**src/rtl/rsa_modexp.sv**
```systemverilog
// rsa_modexp: modular exponentiation m = c^d mod n by left-to-right
// square-and-multiply, one modular multiply per clock cycle.
//
// Optional build macro RSA_CONST_TIME_EN:
//   undefined -> MUL is visited only for set exponent bits, so the run
//                length depends on popcount(d).
//   defined   -> MUL follows every SQR. The product is always formed, but
//                it only lands in acc when the exponent bit is set;
//                otherwise it goes to a dummy register. The run length is
//                then 4*WIDTH+1 cycles for every exponent.
// The numeric result is the same in both builds.
module rsa_modexp #(
  parameter int WIDTH = 8
) (
  input  logic               clk,
  input  logic               rst_n,
  input  logic               start,
  input  logic [2*WIDTH-1:0] c,
  input  logic [2*WIDTH-1:0] d,
  input  logic [2*WIDTH-1:0] n,
  output logic [2*WIDTH-1:0] m,
  output logic               busy,
  output logic               finish,
  output logic               err
);

  localparam int DW = 2 * WIDTH;
  localparam int PW = 4 * WIDTH;
  localparam int IW = $clog2(DW);

  typedef enum logic [1:0] {
    IDLE,
    SQR,
    MUL,
    DONE
  } state_t;

  state_t          state_q;
  logic [DW-1:0]   exp_q;
  logic [DW-1:0]   base_q;
  logic [DW-1:0]   mod_q;
  logic [DW-1:0]   acc_q;
  logic [IW-1:0]   idx_q;
  logic [DW-1:0]   m_q;
  logic            busy_q;
  logic            finish_q;
  logic            err_q;
`ifdef RSA_CONST_TIME_EN
  logic [DW-1:0]   dummy_q;
`endif

  logic [DW-1:0]   mulOperand;
  logic [PW-1:0]   product;
  logic [DW-1:0]   accProd_d;
  logic [DW-1:0]   baseInit_d;
  logic [DW-1:0]   accInit_d;
  logic            expBit;
  logic            lastBit;

  // Shared modular multiplier: squares acc in SQR, multiplies by base in MUL.
  // A zero modulus never reaches SQR/MUL, but it is guarded so the divider
  // never sees a zero divisor.
  always_comb begin
    mulOperand = (state_q == MUL) ? base_q : acc_q;
    product    = PW'(acc_q) * PW'(mulOperand);
    accProd_d  = '0;
    if (mod_q != '0) begin
      accProd_d = DW'(product % PW'(mod_q));
    end
    expBit  = exp_q[idx_q];
    lastBit = (idx_q == '0);
  end

  // Initial operand values on an accepted start: the base is reduced first
  // so acc and base both stay below the modulus, and 1 mod n is 0 for n<=1.
  always_comb begin
    baseInit_d = '0;
    accInit_d  = '0;
    if (n != '0) begin
      baseInit_d = c % n;
    end
    if (n > DW'(1)) begin
      accInit_d = DW'(1);
    end
  end

  // Control FSM with registered outputs; finish is a one-cycle pulse raised
  // as DONE is left, so it appears together with the new result.
  always_ff @(posedge clk or negedge rst_n) begin
    if (!rst_n) begin
      state_q  <= IDLE;
      exp_q    <= '0;
      base_q   <= '0;
      mod_q    <= '0;
      acc_q    <= '0;
      idx_q    <= '0;
      m_q      <= '0;
      busy_q   <= 1'b0;
      finish_q <= 1'b0;
      err_q    <= 1'b0;
`ifdef RSA_CONST_TIME_EN
      dummy_q  <= '0;
`endif
    end else begin
      finish_q <= 1'b0;
      case (state_q)
        IDLE: begin
          if (start) begin
            exp_q  <= d;
            mod_q  <= n;
            base_q <= baseInit_d;
            acc_q  <= accInit_d;
            idx_q  <= IW'(DW - 1);
            busy_q <= 1'b1;
            err_q  <= 1'b0;
            if (n == '0) begin
              state_q <= DONE;
            end else begin
              state_q <= SQR;
            end
          end
        end

        SQR: begin
          acc_q <= accProd_d;
`ifdef RSA_CONST_TIME_EN
          state_q <= MUL;
`else
          if (expBit) begin
            state_q <= MUL;
          end else if (lastBit) begin
            state_q <= DONE;
          end else begin
            idx_q <= idx_q - IW'(1);
          end
`endif
        end

        MUL: begin
`ifdef RSA_CONST_TIME_EN
          if (expBit) begin
            acc_q <= accProd_d;
          end else begin
            dummy_q <= accProd_d;
          end
`else
          acc_q <= accProd_d;
`endif
          if (lastBit) begin
            state_q <= DONE;
          end else begin
            idx_q   <= idx_q - IW'(1);
            state_q <= SQR;
          end
        end

        DONE: begin
          m_q      <= acc_q;
          finish_q <= 1'b1;
          busy_q   <= 1'b0;
          err_q    <= (mod_q == '0);
          state_q  <= IDLE;
        end

        default: begin
          state_q <= IDLE;
        end
      endcase
    end
  end

  assign m      = m_q;
  assign busy   = busy_q;
  assign finish = finish_q;
  assign err    = err_q;

endmodule

```
**config.mk**
```make
export PLATFORM = asap7
export DESIGN_NAME = rsa_modexp
export DESIGN_NICKNAME = d
export VERILOG_FILES = /design/src/rtl/rsa_modexp.sv
export SDC_FILE = /design/constraint.sdc
export NUM_CORES = 2
export LEC_CHECK = 0
export BUFFER_PORTS_ARGS = -buffer_cell BUFx2_ASAP7_75t_R
export CORE_ASPECT_RATIO = 1.75
export CORE_MARGIN = 2
export CORE_UTILIZATION = 60
export CORNER = BC
export DETAILED_ROUTE_END_ITERATION = 12
export PLACE_DENSITY = 0.82
export SLEW_MARGIN = 40
export SYNTH_ARGS = -nofsm -noshare
export SYNTH_HDL_FRONTEND = slang
export SYNTH_SLANG_ARGS = --single-unit
```
**constraint.sdc**
```tcl
# times in ps, capacitances in fF
create_clock -name clk -period 6220 [get_ports clk]
set_input_delay 933 -clock clk [delete_from_list [all_inputs] [get_ports clk]]
set_output_delay 933 -clock clk [all_outputs]
set_load 2 [all_outputs]
```
**asap7_excerpts/config.mk**
```make
# Some lines of asap7/config.mk
# A value set with ?= is a default, which the design's own settings replace.
export DONT_USE_CELLS          = *x1p*_ASAP7* *xp*_ASAP7*
export DONT_USE_CELLS          += SDF* ICG*
export IO_PLACER_H             ?= M4
export IO_PLACER_V             ?= M5
export PLACE_DENSITY ?= 0.60
export MIN_ROUTING_LAYER       ?= M2
export MIN_CLK_ROUTING_LAYER   ?= M4
export MAX_ROUTING_LAYER       ?= M7
```
**asap7_excerpts/tech.lef**
```lef
# Some lines of asap7/lef/asap7_tech_1x_201209.lef
LAYER M1
  TYPE ROUTING ;
  DIRECTION VERTICAL ;
  PITCH 0.036 ;
  WIDTH 0.018 ;
END M1
LAYER M2
  TYPE ROUTING ;
  DIRECTION HORIZONTAL ;
  WIDTH 0.018 ;
  PITCH 0.045 0.036 ;
END M2
LAYER M3
  TYPE ROUTING ;
  DIRECTION VERTICAL ;
  PITCH 0.036 ;
  WIDTH 0.018 ;
END M3
LAYER M4
  TYPE ROUTING ;
  DIRECTION HORIZONTAL ;
  PITCH 0.048 ;
  WIDTH 0.024 ;
END M4
LAYER M5
  TYPE ROUTING ;
  DIRECTION VERTICAL ;
  PITCH 0.048 ;
  WIDTH 0.024 ;
END M5
LAYER M6
  TYPE ROUTING ;
  DIRECTION HORIZONTAL ;
  PITCH 0.064 ;
  WIDTH 0.032 ;
END M6
LAYER M7
  TYPE ROUTING ;
  DIRECTION VERTICAL ;
  PITCH 0.064 ;
  WIDTH 0.032 ;
  TYPE ROUTING ;
  DIRECTION VERTICAL ;
END M7
# Some lines of asap7/lef/asap7sc7p5t_28_R_1x_220121a.lef
SITE asap7sc7p5t
  CLASS CORE ;
  SIZE 0.054 BY 0.270 ;
END asap7sc7p5t
```
**asap7_excerpts/setRC.tcl**
```tcl
# Some lines of asap7/setRC.tcl
# Resistance in kohm and capacitance in fF, per um of wire. Final timing uses extracted values instead.
set_layer_rc -layer M2 -resistance 4.62311E-02 -capacitance 1.84542E-01
set_layer_rc -layer M3 -resistance 3.63251E-02 -capacitance 1.53955E-01
set_layer_rc -layer M4 -resistance 2.03083E-02 -capacitance 1.89434E-01
set_layer_rc -layer M5 -resistance 1.93005E-02 -capacitance 1.71593E-01
set_layer_rc -layer M6 -resistance 1.18619E-02 -capacitance 1.76146E-01
set_layer_rc -layer M7 -resistance 1.25311E-02 -capacitance 1.47030E-01
set_wire_rc -signal -resistance 3.23151E-02 -capacitance 1.73323E-01
set_wire_rc -clock -resistance 5.13971E-02 -capacitance 1.44549E-01
```
**asap7_excerpts/cells.lib**
```liberty
/* Parts of the Liberty data used for synthesis and timing (excerpt, values as in the source).
   Cells: for some kinds of gate, the type with the most total area after synthesis. It also covers
   part of the worst setup path after layout. Delay tables are given for some arcs of that path, cut
   to the rows and columns near its slews and loads. Of an arc's conditions, only those that set its
   delay on the path are kept. All files have the units and conditions of the first. Everything else
   is left out. */
/* asap7/lib/NLDM/asap7sc7p5t_AO_RVT_FF_nldm_211120.lib.gz */
library (asap7sc7p5t_AO_RVT_FF_nldm_211120) {
  delay_model : table_lookup;
  capacitive_load_unit (1,ff);
  leakage_power_unit : "1pW";
  time_unit : "1ps";
  voltage_unit : "1V";
  nom_temperature : 0;
  nom_voltage : 0.77;
  operating_conditions (PVT_0P77V_0C) {
    process : 1;
    temperature : 0;
    voltage : 0.77;
  }
  lu_table_template (delay_template_7x7_x1) {
    variable_1 : input_net_transition;
    variable_2 : total_output_net_capacitance;
  }
  cell (AO21x1_ASAP7_75t_R) {
    area : 0.08748;
    leakage_power () {
      value : 82.0151;
    }
    pin (Y) {
      direction : output;
      function : "(A1 * A2) + (B)";
      timing () {
        related_pin : "A2";
        timing_sense : positive_unate;
        timing_type : combinational;
        cell_rise (delay_template_7x7_x1) {
          index_1 ("10, 20");
          index_2 ("0.72, 1.44, 2.88");
          values ( \
            "13.773, 16.0403, 20.1113", \
            "15.9433, 18.2661, 22.3658" \
          );
        }
      }
    }
    pin (A1) {
      direction : input;
      capacitance : 0.620008;
      rise_capacitance : 0.620008;
      fall_capacitance : 0.611597;
    }
    pin (A2) {
      direction : input;
      capacitance : 0.634173;
      rise_capacitance : 0.634173;
      fall_capacitance : 0.634001;
    }
    pin (B) {
      direction : input;
      capacitance : 0.634463;
      rise_capacitance : 0.626818;
      fall_capacitance : 0.634463;
    }
  }
}
/* asap7/lib/NLDM/asap7sc7p5t_INVBUF_RVT_FF_nldm_220122.lib.gz */
library (asap7sc7p5t_INVBUF_RVT_FF_nldm_211120) {
  lu_table_template (delay_template_7x7_x1) {
    variable_1 : input_net_transition;
    variable_2 : total_output_net_capacitance;
  }
  cell (BUFx3_ASAP7_75t_R) {
    area : 0.08748;
    pin (Y) {
      direction : output;
      function : "A";
      timing () {
        related_pin : "A";
        timing_sense : positive_unate;
        timing_type : combinational;
        cell_rise (delay_template_7x7_x1) {
          index_1 ("10, 20");
          index_2 ("1.44, 2.88, 5.76");
          values ( \
            "13.1278, 14.7776, 17.6644", \
            "15.8255, 17.495, 20.3944" \
          );
        }
      }
    }
    pin (A) {
      direction : input;
      capacitance : 0.693513;
      rise_capacitance : 0.693366;
      fall_capacitance : 0.693513;
    }
  }
  cell (INVx1_ASAP7_75t_R) {
    area : 0.04374;
    pin (Y) {
      direction : output;
      function : "!A";
      timing () {
        related_pin : "A";
        timing_sense : negative_unate;
        timing_type : combinational;
        cell_fall (delay_template_7x7_x1) {
          index_1 ("40, 80");
          index_2 ("0.72, 1.44");
          values ( \
            "9.35102, 13.0167", \
            "11.6061, 16.525" \
          );
        }
      }
    }
    pin (A) {
      direction : input;
      capacitance : 0.683716;
      rise_capacitance : 0.683678;
      fall_capacitance : 0.683716;
    }
  }
}
/* asap7/lib/NLDM/asap7sc7p5t_OA_RVT_FF_nldm_211120.lib.gz */
library (asap7sc7p5t_OA_RVT_FF_nldm_211120) {
  cell (OA21x2_ASAP7_75t_R) {
    area : 0.10206;
    leakage_power () {
      value : 118.393;
    }
    pin (Y) {
      direction : output;
      function : "(A1 * B) + (A2 * B)";
    }
    pin (A1) {
      direction : input;
      capacitance : 0.618357;
      rise_capacitance : 0.61012;
      fall_capacitance : 0.618357;
    }
    pin (A2) {
      direction : input;
      capacitance : 0.64849;
      rise_capacitance : 0.64849;
      fall_capacitance : 0.648421;
    }
    pin (B) {
      direction : input;
      capacitance : 0.636321;
      rise_capacitance : 0.636321;
      fall_capacitance : 0.629252;
    }
  }
}
/* asap7/lib/NLDM/asap7sc7p5t_SIMPLE_RVT_FF_nldm_211120.lib.gz */
library (asap7sc7p5t_SIMPLE_RVT_FF_nldm_250407) {
  lu_table_template (delay_template_7x7) {
    variable_1 : input_net_transition;
    variable_2 : total_output_net_capacitance;
  }
  cell (AND2x2_ASAP7_75t_R) {
    area : 0.08748;
    cell_leakage_power : 91.3895;
    leakage_power () {
      value : 91.3895;
    }
    pin (Y) {
      direction : output;
      function : "(A * B)";
    }
    pin (A) {
      direction : input;
      capacitance : 0.565527;
      rise_capacitance : 0.565527;
      fall_capacitance : 0.554236;
    }
    pin (B) {
      direction : input;
      capacitance : 0.577011;
      rise_capacitance : 0.576139;
      fall_capacitance : 0.577011;
    }
  }
  cell (MAJx2_ASAP7_75t_R) {
    area : 0.13122;
    cell_leakage_power : 132.383;
    leakage_power () {
      value : 132.383;
    }
    pin (Y) {
      direction : output;
      function : "(A * B) + (A * C) + (B * C)";
    }
    pin (A) {
      direction : input;
      capacitance : 0.660089;
      rise_capacitance : 0.660089;
      fall_capacitance : 0.659783;
    }
    pin (B) {
      direction : input;
      capacitance : 1.2507;
      rise_capacitance : 1.23965;
      fall_capacitance : 1.2507;
    }
    pin (C) {
      direction : input;
      capacitance : 1.07706;
      rise_capacitance : 1.07451;
      fall_capacitance : 1.07706;
    }
  }
  cell (NAND2x2_ASAP7_75t_R) {
    area : 0.1458;
    pin (Y) {
      direction : output;
      function : "(!A) + (!B)";
      timing () {
        related_pin : "A";
        timing_sense : negative_unate;
        timing_type : combinational;
        cell_rise (delay_template_7x7) {
          index_1 ("20, 40");
          index_2 ("2.88, 5.76, 11.52");
          values ( \
            "14.6549, 18.7669, 26.515", \
            "19.5022, 24.8643, 33.517" \
          );
        }
      }
    }
    pin (A) {
      direction : input;
      capacitance : 2.09909;
      rise_capacitance : 2.09909;
      fall_capacitance : 2.03619;
    }
    pin (B) {
      direction : input;
      capacitance : 2.22176;
      rise_capacitance : 2.21795;
      fall_capacitance : 2.22176;
    }
  }
  cell (XNOR2x2_ASAP7_75t_R) {
    area : 0.16038;
    cell_leakage_power : 154.365;
    leakage_power () {
      value : 154.365;
    }
    pin (Y) {
      direction : output;
      function : "(A * B) + (!A * !B)";
    }
    pin (A) {
      direction : input;
      capacitance : 1.08224;
      rise_capacitance : 1.07583;
      fall_capacitance : 1.08224;
    }
    pin (B) {
      direction : input;
      capacitance : 1.01434;
      rise_capacitance : 1.01434;
      fall_capacitance : 0.918217;
    }
  }
  cell (XOR2x2_ASAP7_75t_R) {
    area : 0.16038;
    pin (Y) {
      direction : output;
      function : "(A * !B) + (!A * B)";
      timing () {
        related_pin : "A";
        timing_sense : positive_unate;
        timing_type : combinational;
        when : "!B";
        cell_fall (delay_template_7x7) {
          index_1 ("5, 10");
          index_2 ("1.44, 2.88");
          values ( \
            "18.7489, 21.3266", \
            "20.2846, 22.86" \
          );
        }
      }
    }
    pin (A) {
      direction : input;
      capacitance : 0.995826;
      rise_capacitance : 0.918719;
      fall_capacitance : 0.995826;
    }
    pin (B) {
      direction : input;
      capacitance : 1.08174;
      rise_capacitance : 1.08174;
      fall_capacitance : 1.0752;
    }
  }
}
```
### Yosys cells after proc, flatten, opt, wreduce, memory -nomap -nowiden

Cells that the tools add are included.

* equal/unequal tests: 6
* muxes and demuxes: 23
* $mul: 1
* reduce and logical (&&, ||, !) cells: 15
* divide/modulo/power cells: 2
* magnitude comparators: 2
* add/sub/neg operators: 1

Operators by type and width (number)
* 16-bit 2-to-1 mux: 4
* 16-bit logical NOT: 2
* 32-bit by 16-bit remainder unit with 32-bit output: 1
* 16-bit by 16-bit multiplier with 32-bit output: 1
* 16-bit one-hot mux with 2 select lines: 1
* 16-bit nonzero test: 2
* 16-bit by 1-bit greater-than comparator with 1-bit output (second input constant): 1
* 16-bit by 16-bit remainder unit with 16-bit output: 1
* 4-bit 2-to-1 mux: 3
* 4-bit one-hot mux with 3 select lines: 1
* 2-bit 2-to-1 mux: 5
* 2-bit one-hot mux with 4 select lines: 1
* 2-bit AND reduction: 4
* 4-bit by 5-bit < comparator with 1-bit output (second input constant): 1
* 1-bit 2-to-1 mux: 5
* 1-bit binary-select mux with 4-bit select: 1
* 2-bit == test (second input constant): 2
* 4-bit logical NOT: 1
* 2-bit != test (second input constant): 2
* 1-bit one-hot mux with 2 select lines: 2
* 2-bit nonzero test: 2
* 4-bit by 1-bit subtractor with 4-bit output (second input constant): 1
* 3-bit != test (second input constant): 1
* 3-bit AND reduction: 1
* 4 further kinds: 4

* word-level logic and storage cells: 60
* flip-flop bits (word level): 89

### Logic depth before layout (Yosys ltp)

* depth after elaboration: 6
* depth in mapped cells: 316
* mapped depth without buffers: 280

### Least setup slack after synthesis

No wires, ideal clock.

* path type: register to register
* start: reg state_q[1]
* end: reg acc_q[13]
* required time: 6204.2 ps
* clock period less this slack: 6883.5 ps
* stages on the path, launching flop included: 308
* setup slack: -663.5 ps
* arrival time: 6867.7 ps
* library setup time: 15.8 ps
* cells stage by stage: DFFASRHQNx1 -> INVx2 -> BUFx4f -> BUFx4f -> AND3x1 -> AO21x1 -> BUFx2 -> BUFx2 -> NOR2x1 -> FAx1 -> INVx1 -> FAx1 -> INVx1 -> FAx1 -> INVx1 -> FAx1 -> INVx1 -> FAx1 -> [... 272 more ...] -> BUFx4f -> NAND2x1 -> XNOR2x2 -> FAx1 -> INVx1 -> FAx1 -> INVx1 -> MAJx2 -> MAJx2 -> MAJx2 -> AO21x1 -> AO21x1 -> AO221x1 -> AO21x1 -> AND3x1 -> OA21x2 -> XOR2x2 -> OAI22x1

* longest elaborated chain between the ends: 6
* elaborated cells between the ends (all ways): 12
* those cells by class: mul (1); div (1); eq/ne (3); mux (3); reduce/logical (4)

RTL lines
* start, declared: RTL line 38 `state_t state_q;`
* start signal, assigned: RTL line 91 `state_q <= IDLE;`
* start signal, assigned: RTL line 117 `state_q <= DONE;`
* start signal, assigned: RTL line 119 `state_q <= SQR;`
* 2-bit == test: RTL line 64, 106
* 16-bit 2-to-1 mux: RTL line 64 `mulOperand = (state_q == MUL) ? base_q : acc_q;`
* 16-bit by 16-bit multiplier with 32-bit output: RTL line 65 `product = PW'(acc_q) * PW'(mulOperand);`
* 32-bit by 16-bit remainder unit with 32-bit output: RTL line 68 `accProd_d = DW'(product % PW'(mod_q));`
* 16-bit 2-to-1 mux: RTL line 67 `if (mod_q != '0) begin`
* 16-bit one-hot mux with 2 select lines: RTL line 106 `case (state_q)`
* end signal, assigned: RTL line 112 `acc_q <= accInit_d;`
* end signal, assigned: RTL line 125 `acc_q <= accProd_d;`
* end signal, assigned: RTL line 147 `acc_q <= accProd_d;`
* end, declared: RTL line 42 `logic [DW-1:0] acc_q;`

Parallel ways exist; a longest one is shown, timed or not.
A chain may end at the register's enable or synchronous reset.

### Worst setup path after layout

Ends and elaborated chain as after synthesis.

### The excerpt's cells in the synthesized netlist

Instances and area
* XNOR2x2: number 1069, total area 171.446 um2
* MAJx2: number 460, total area 60.361 um2
* AND2x2: number 517, total area 45.227 um2
* AO21x1: number 483, total area 42.253 um2
* OA21x2: number 408, total area 41.640 um2
* XOR2x2: number 211, total area 33.840 um2
* INVx1: number 644, total area 28.169 um2
* BUFx3: number 59, total area 5.161 um2
* NAND2x2: number 12, total area 1.750 um2
* other types (63): number 4343, total area 538.483 um2
* total: number 8206, total area 968.331 um2

### Worst setup path after layout, arc by arc

With extracted wires. A load is pins plus wire; the timer also models wire resistance, so a delay can differ from the table's value at that load.

* path type: register to register
* clock arrival at the launching flip-flop: 46.8 ps

Arc by arc
* DFFASRHQNx1: timing arc CLK->QN, edge in and out rise->rise, wire delay to the input 0.0 ps, slew at the input 12.8 ps, load capacitance 4.21 fF, cell delay 52.9 ps
* INVx3: timing arc A->Y, edge in and out rise->fall, wire delay to the input 0.3 ps, slew at the input 36.2 ps, load capacitance 8.35 fF, cell delay 16.3 ps
* NAND2x2: timing arc A->Y, edge in and out fall->rise, wire delay to the input 1.9 ps, slew at the input 24.8 ps, load capacitance 4.26 fF, cell delay 17.7 ps
* BUFx6f: timing arc A->Y, edge in and out rise->rise, wire delay to the input 0.6 ps, slew at the input 21.5 ps, load capacitance 8.94 fF, cell delay 18.0 ps
* BUFx6f: timing arc A->Y, edge in and out rise->rise, wire delay to the input 0.6 ps, slew at the input 13.9 ps, load capacitance 7.06 fF, cell delay 15.6 ps
* AO21x1: timing arc A2->Y, edge in and out rise->rise, wire delay to the input 1.6 ps, slew at the input 12.1 ps, load capacitance 1.41 fF, cell delay 16.3 ps
* BUFx6f: timing arc A->Y, edge in and out rise->rise, wire delay to the input 0.1 ps, slew at the input 12.3 ps, load capacitance 8.77 fF, cell delay 16.1 ps
* BUFx3: timing arc A->Y, edge in and out rise->rise, wire delay to the input 0.9 ps, slew at the input 13.2 ps, load capacitance 1.33 fF, cell delay 13.8 ps
* NOR2x1: timing arc B->Y, edge in and out rise->fall, wire delay to the input 0.1 ps, slew at the input 6.2 ps, load capacitance 2.85 fF, cell delay 11.1 ps
* FAx1: timing arc B->CON, edge in and out fall->rise, wire delay to the input 0.5 ps, slew at the input 29.7 ps, load capacitance 1.38 fF, cell delay 25.7 ps
* FAx1: timing arc CON->SN, edge in and out rise->fall, wire delay to the input 0.0 ps, slew at the input 34.4 ps, load capacitance 1.13 fF, cell delay 15.1 ps
* INVx1: timing arc A->Y, edge in and out fall->rise, wire delay to the input 0.2 ps, slew at the input 27.2 ps, load capacitance 2.51 fF, cell delay 16.5 ps
* [... 264 more ...]
* INVx1: timing arc A->Y, edge in and out rise->fall, wire delay to the input 0.1 ps, slew at the input 62.1 ps, load capacitance 1.30 fF, cell delay 14.1 ps
* MAJx2: timing arc C->Y, edge in and out fall->fall, wire delay to the input 0.1 ps, slew at the input 18.6 ps, load capacitance 1.13 fF, cell delay 22.4 ps
* MAJx2: timing arc C->Y, edge in and out fall->fall, wire delay to the input 0.1 ps, slew at the input 11.8 ps, load capacitance 2.87 fF, cell delay 23.6 ps
* MAJx2: timing arc C->Y, edge in and out fall->fall, wire delay to the input 0.5 ps, slew at the input 16.0 ps, load capacitance 2.12 fF, cell delay 23.4 ps
* AO21x1: timing arc A2->Y, edge in and out fall->fall, wire delay to the input 0.1 ps, slew at the input 14.9 ps, load capacitance 2.46 fF, cell delay 20.9 ps
* AO21x1: timing arc A1->Y, edge in and out fall->fall, wire delay to the input 0.2 ps, slew at the input 16.5 ps, load capacitance 1.44 fF, cell delay 19.8 ps
* AO221x1: timing arc B2->Y, edge in and out fall->fall, wire delay to the input 0.1 ps, slew at the input 11.1 ps, load capacitance 1.77 fF, cell delay 24.6 ps
* AO21x2: timing arc A1->Y, edge in and out fall->fall, wire delay to the input 0.2 ps, slew at the input 15.6 ps, load capacitance 3.33 fF, cell delay 23.6 ps
* AND3x1: timing arc C->Y, edge in and out fall->fall, wire delay to the input 0.3 ps, slew at the input 13.3 ps, load capacitance 0.96 fF, cell delay 14.7 ps
* OA21x2: timing arc A2->Y, edge in and out fall->fall, wire delay to the input 0.1 ps, slew at the input 10.6 ps, load capacitance 1.13 fF, cell delay 17.9 ps
* XOR2x2: timing arc A->Y, edge in and out fall->fall, wire delay to the input 0.1 ps, slew at the input 7.6 ps, load capacitance 1.35 fF, cell delay 19.4 ps
* OAI22x1: timing arc B1->Y, edge in and out fall->rise, wire delay to the input 0.1 ps, slew at the input 8.3 ps, load capacitance 0.77 fF, cell delay 10.0 ps

* arrival time: 6308.3 ps
* required time: 6251.5 ps
* setup slack: -56.9 ps

==> summary.txt <==
Synth Register Bits: 89
Die ar.: 1960 sq um
Yosys warns: 1
Num CTS Buffers: 9
Hold buffers post-CTS: 0
Worst-path clk slew: 13 ps
R2R depth: 285
Routed WL: 27.6 mm
Final Max Tran Viols: 0
# rows: 196
Worst-margin pin slew: 307 ps
Maximum root-to-sink buffer count: 2
Initial Utilization: 0.604
Hold Vio Cnt, Final: 0
Post-DR wirelength/cell: 2.99 um
Synth unique cells: 72
Avg Cell Area, Syn: 0.118 sq um
Commonest cells after routing, fill and taps aside: XNOR2x2 (1069), BUFx3 (712), INVx1 (622)
Tcrit/Tclk final: 1.01
Yosys top cell by area: XNOR2x2
Total Routing Usage GR: 0.156
CP max FO: 23
CP bufs+invs: 39
Unrepaired setup endpoints after global routing: yes
Final worst slack: -56.9 ps
Routability cong.: 0.652
Io pins: 70
Failing checks: negative setup slack
Startpoint Class: flip-flop
Maxcap violations: 0
Grt total ovfl: 0
H-Tree Depth: 3
Place WS: -60.9 ps
Critical Path Max Stage Delay: 61 ps
Root buf cell: BUFx16f
Final ANT Viol Nets: 0
Commonest non-fill, non-tap cell in the layout: XNOR2x2
Mapped cell area: 968 sq um
Hold worst-path end: base_q[7]
Min cycle time layout: 6277 ps
Die height: 57.1 um
Placeable Area: 1600 sq um
CP Capture Type: flip-flop
First-pass GRT wire length: 39.4 mm
CP most frequent cell: FAx1
Vias per inst: 8.80
Antenna Cells: 0
Residual DRC: 0
CP Class: reg -> reg
Final Util: 0.644
CTS tree: done
Sequential-to-total area share from yosys stat: 0.0348
Clock Skew: 4.65 ps
DR iter-0 viols: 1664
Vias in the first global route: 74200
Port Buffer Count: 69
Hold crit path type: reg -> reg
Slew HR: 0.0413
Largest cells by area after synthesis: XNOR2x2 (18%), MAJx2 (6.2%), FAx1 (4.7%)
Clk Latency, worst-skew pair: 49 ps
Primary FF master, synth: DFFASRHQNx1
Final #Nets: 8992
WP data required: 6251 ps
Hold_sp: base_q[7]
Arr. time, crit path: 6308 ps
RR Endpoint: acc_q[13]
FF-to-FF Start: state_q[1]
Largest net degree at the start of global routing: 77
Sink Count: 89
Ratio of cells with drive above 1 in the final layout: 0.533
Syn Inst Count: 8206
Max Fclk: 159 MHz
Area growth syn-to-layout: 6.63%
DP HPWL: 21.6 mm
Endpoints failing setup: 15
Hold path depth: 1
FFs w/ async S/R, synth: 1.00
Slowest cell on crit path: FAx1
Reg2reg setup slack: -57 ps
Vias: 81100
DRT Pass-1 Iters: 6
Share of the synthesized area in the top cell type: 0.177
Family with the most delay on the worst path: compound AO/OA/AOI/OAI gates
Status: finished, violations left
Die outline width: 34.4 um
-- how the worst max path moves through the flow --
stage | start | slack (ps) | endpoint | cells after the start
CTS | state_q[1] | 0.03 | acc_q[13] | 283
global placement | state_q[1] | 12 | acc_q[13] | 280
detailed placement | state_q[1] | -61 | acc_q[13] | 284
global route | state_q[1] | -158 | acc_q[13] | 290
finish | state_q[1] | -57 | acc_q[13] | 285
floorplan | state_q[0] | -427 | acc_q[13] | 305
-- what timing repair did --
item / 4_1_cts / 5_1_grt
cloned: 3 / 12
pin swaps: 33 / 261
setup endpoints to repair: 15 / 16
setup buffers: 45 / 208
gates resized for setup: 14 / 112
-- registers in the layout (all words and copies together), names as in the netlist --
register	cells
acc_q	16
base_q	16
exp_q	16
m	16
mod_q	16
idx_q	4
state_q	2
busy	1
err	1
finish	1
-- cell type report --
type	instances	area, sq um
fillers	7648	571
clock buffers	9	3.82
inverters	649	28.8
multi-input cells	6990	862
well taps	491	14.3
repair inverters	1	0.0437
flip-flops and latches	89	33.7
clock inverters	7	1.52
tie cells	89	3.89
repair buffers	890	84.7
-- synth_stat cells (197+ instances only) --
cell type  instances
AO21x1           483
BUFx2            197
OA21x2           408
NOR2x1           463
FAx1             222
OR2x2            298
AND3x1           324
XNOR2x2         1069
XOR2x2           211
OR3x1            237
AND2x2           517
MAJx2            460
NAND2x1          464
INVx1            644
-- logic make-up (layout without fill, tap and decap cells) --
logic type | count (synthesis) | in the layout | synth area share
AO/OA/AOI/OAI | 2087 | 2090 | 0.272
XOR/XNOR | 1301 | 1301 | 0.216
adder cells (fa/ha/maj) | 687 | 688 | 0.110
buffers and inverters | 1130 | 1556 | 0.0807
flip-flops | 89 | 89 | 0.0348
other | 1 | 89 | 0.0000452
AND/OR/NAND/NOR | 2911 | 2911 | 0.287
-- through the flow --
stage                     TNS (ps)  hold slack [ps]  std cells  cell area [sq um]
after detailed placement      -391             43.0       8919                995
after global routing         -2001             43.4       9215               1030
after CTS                        0             43.3       8983               1000
final                         -375             43.1       9215               1030
after floorplan              -5944             36.5       8294                975
after global placement           0             43.1       8912                994
-- metal layers --
metal | vias up | global-route usage | wire [um]
M7 | - | 0.00167 | 26
M6 | 10 | 0.000466 | 19
M5 | 24 | 0.0808 | 2320
M4 | 1240 | 0.0206 | 2650
M3 | 6125 | 0.395 | 16100
M2 | 44600 | 0.245 | 6490
M1 | 29100 | - | -
Power is not shown: default switching activity piles up to over one toggle a cycle in this logic, so the estimate is an artifact.
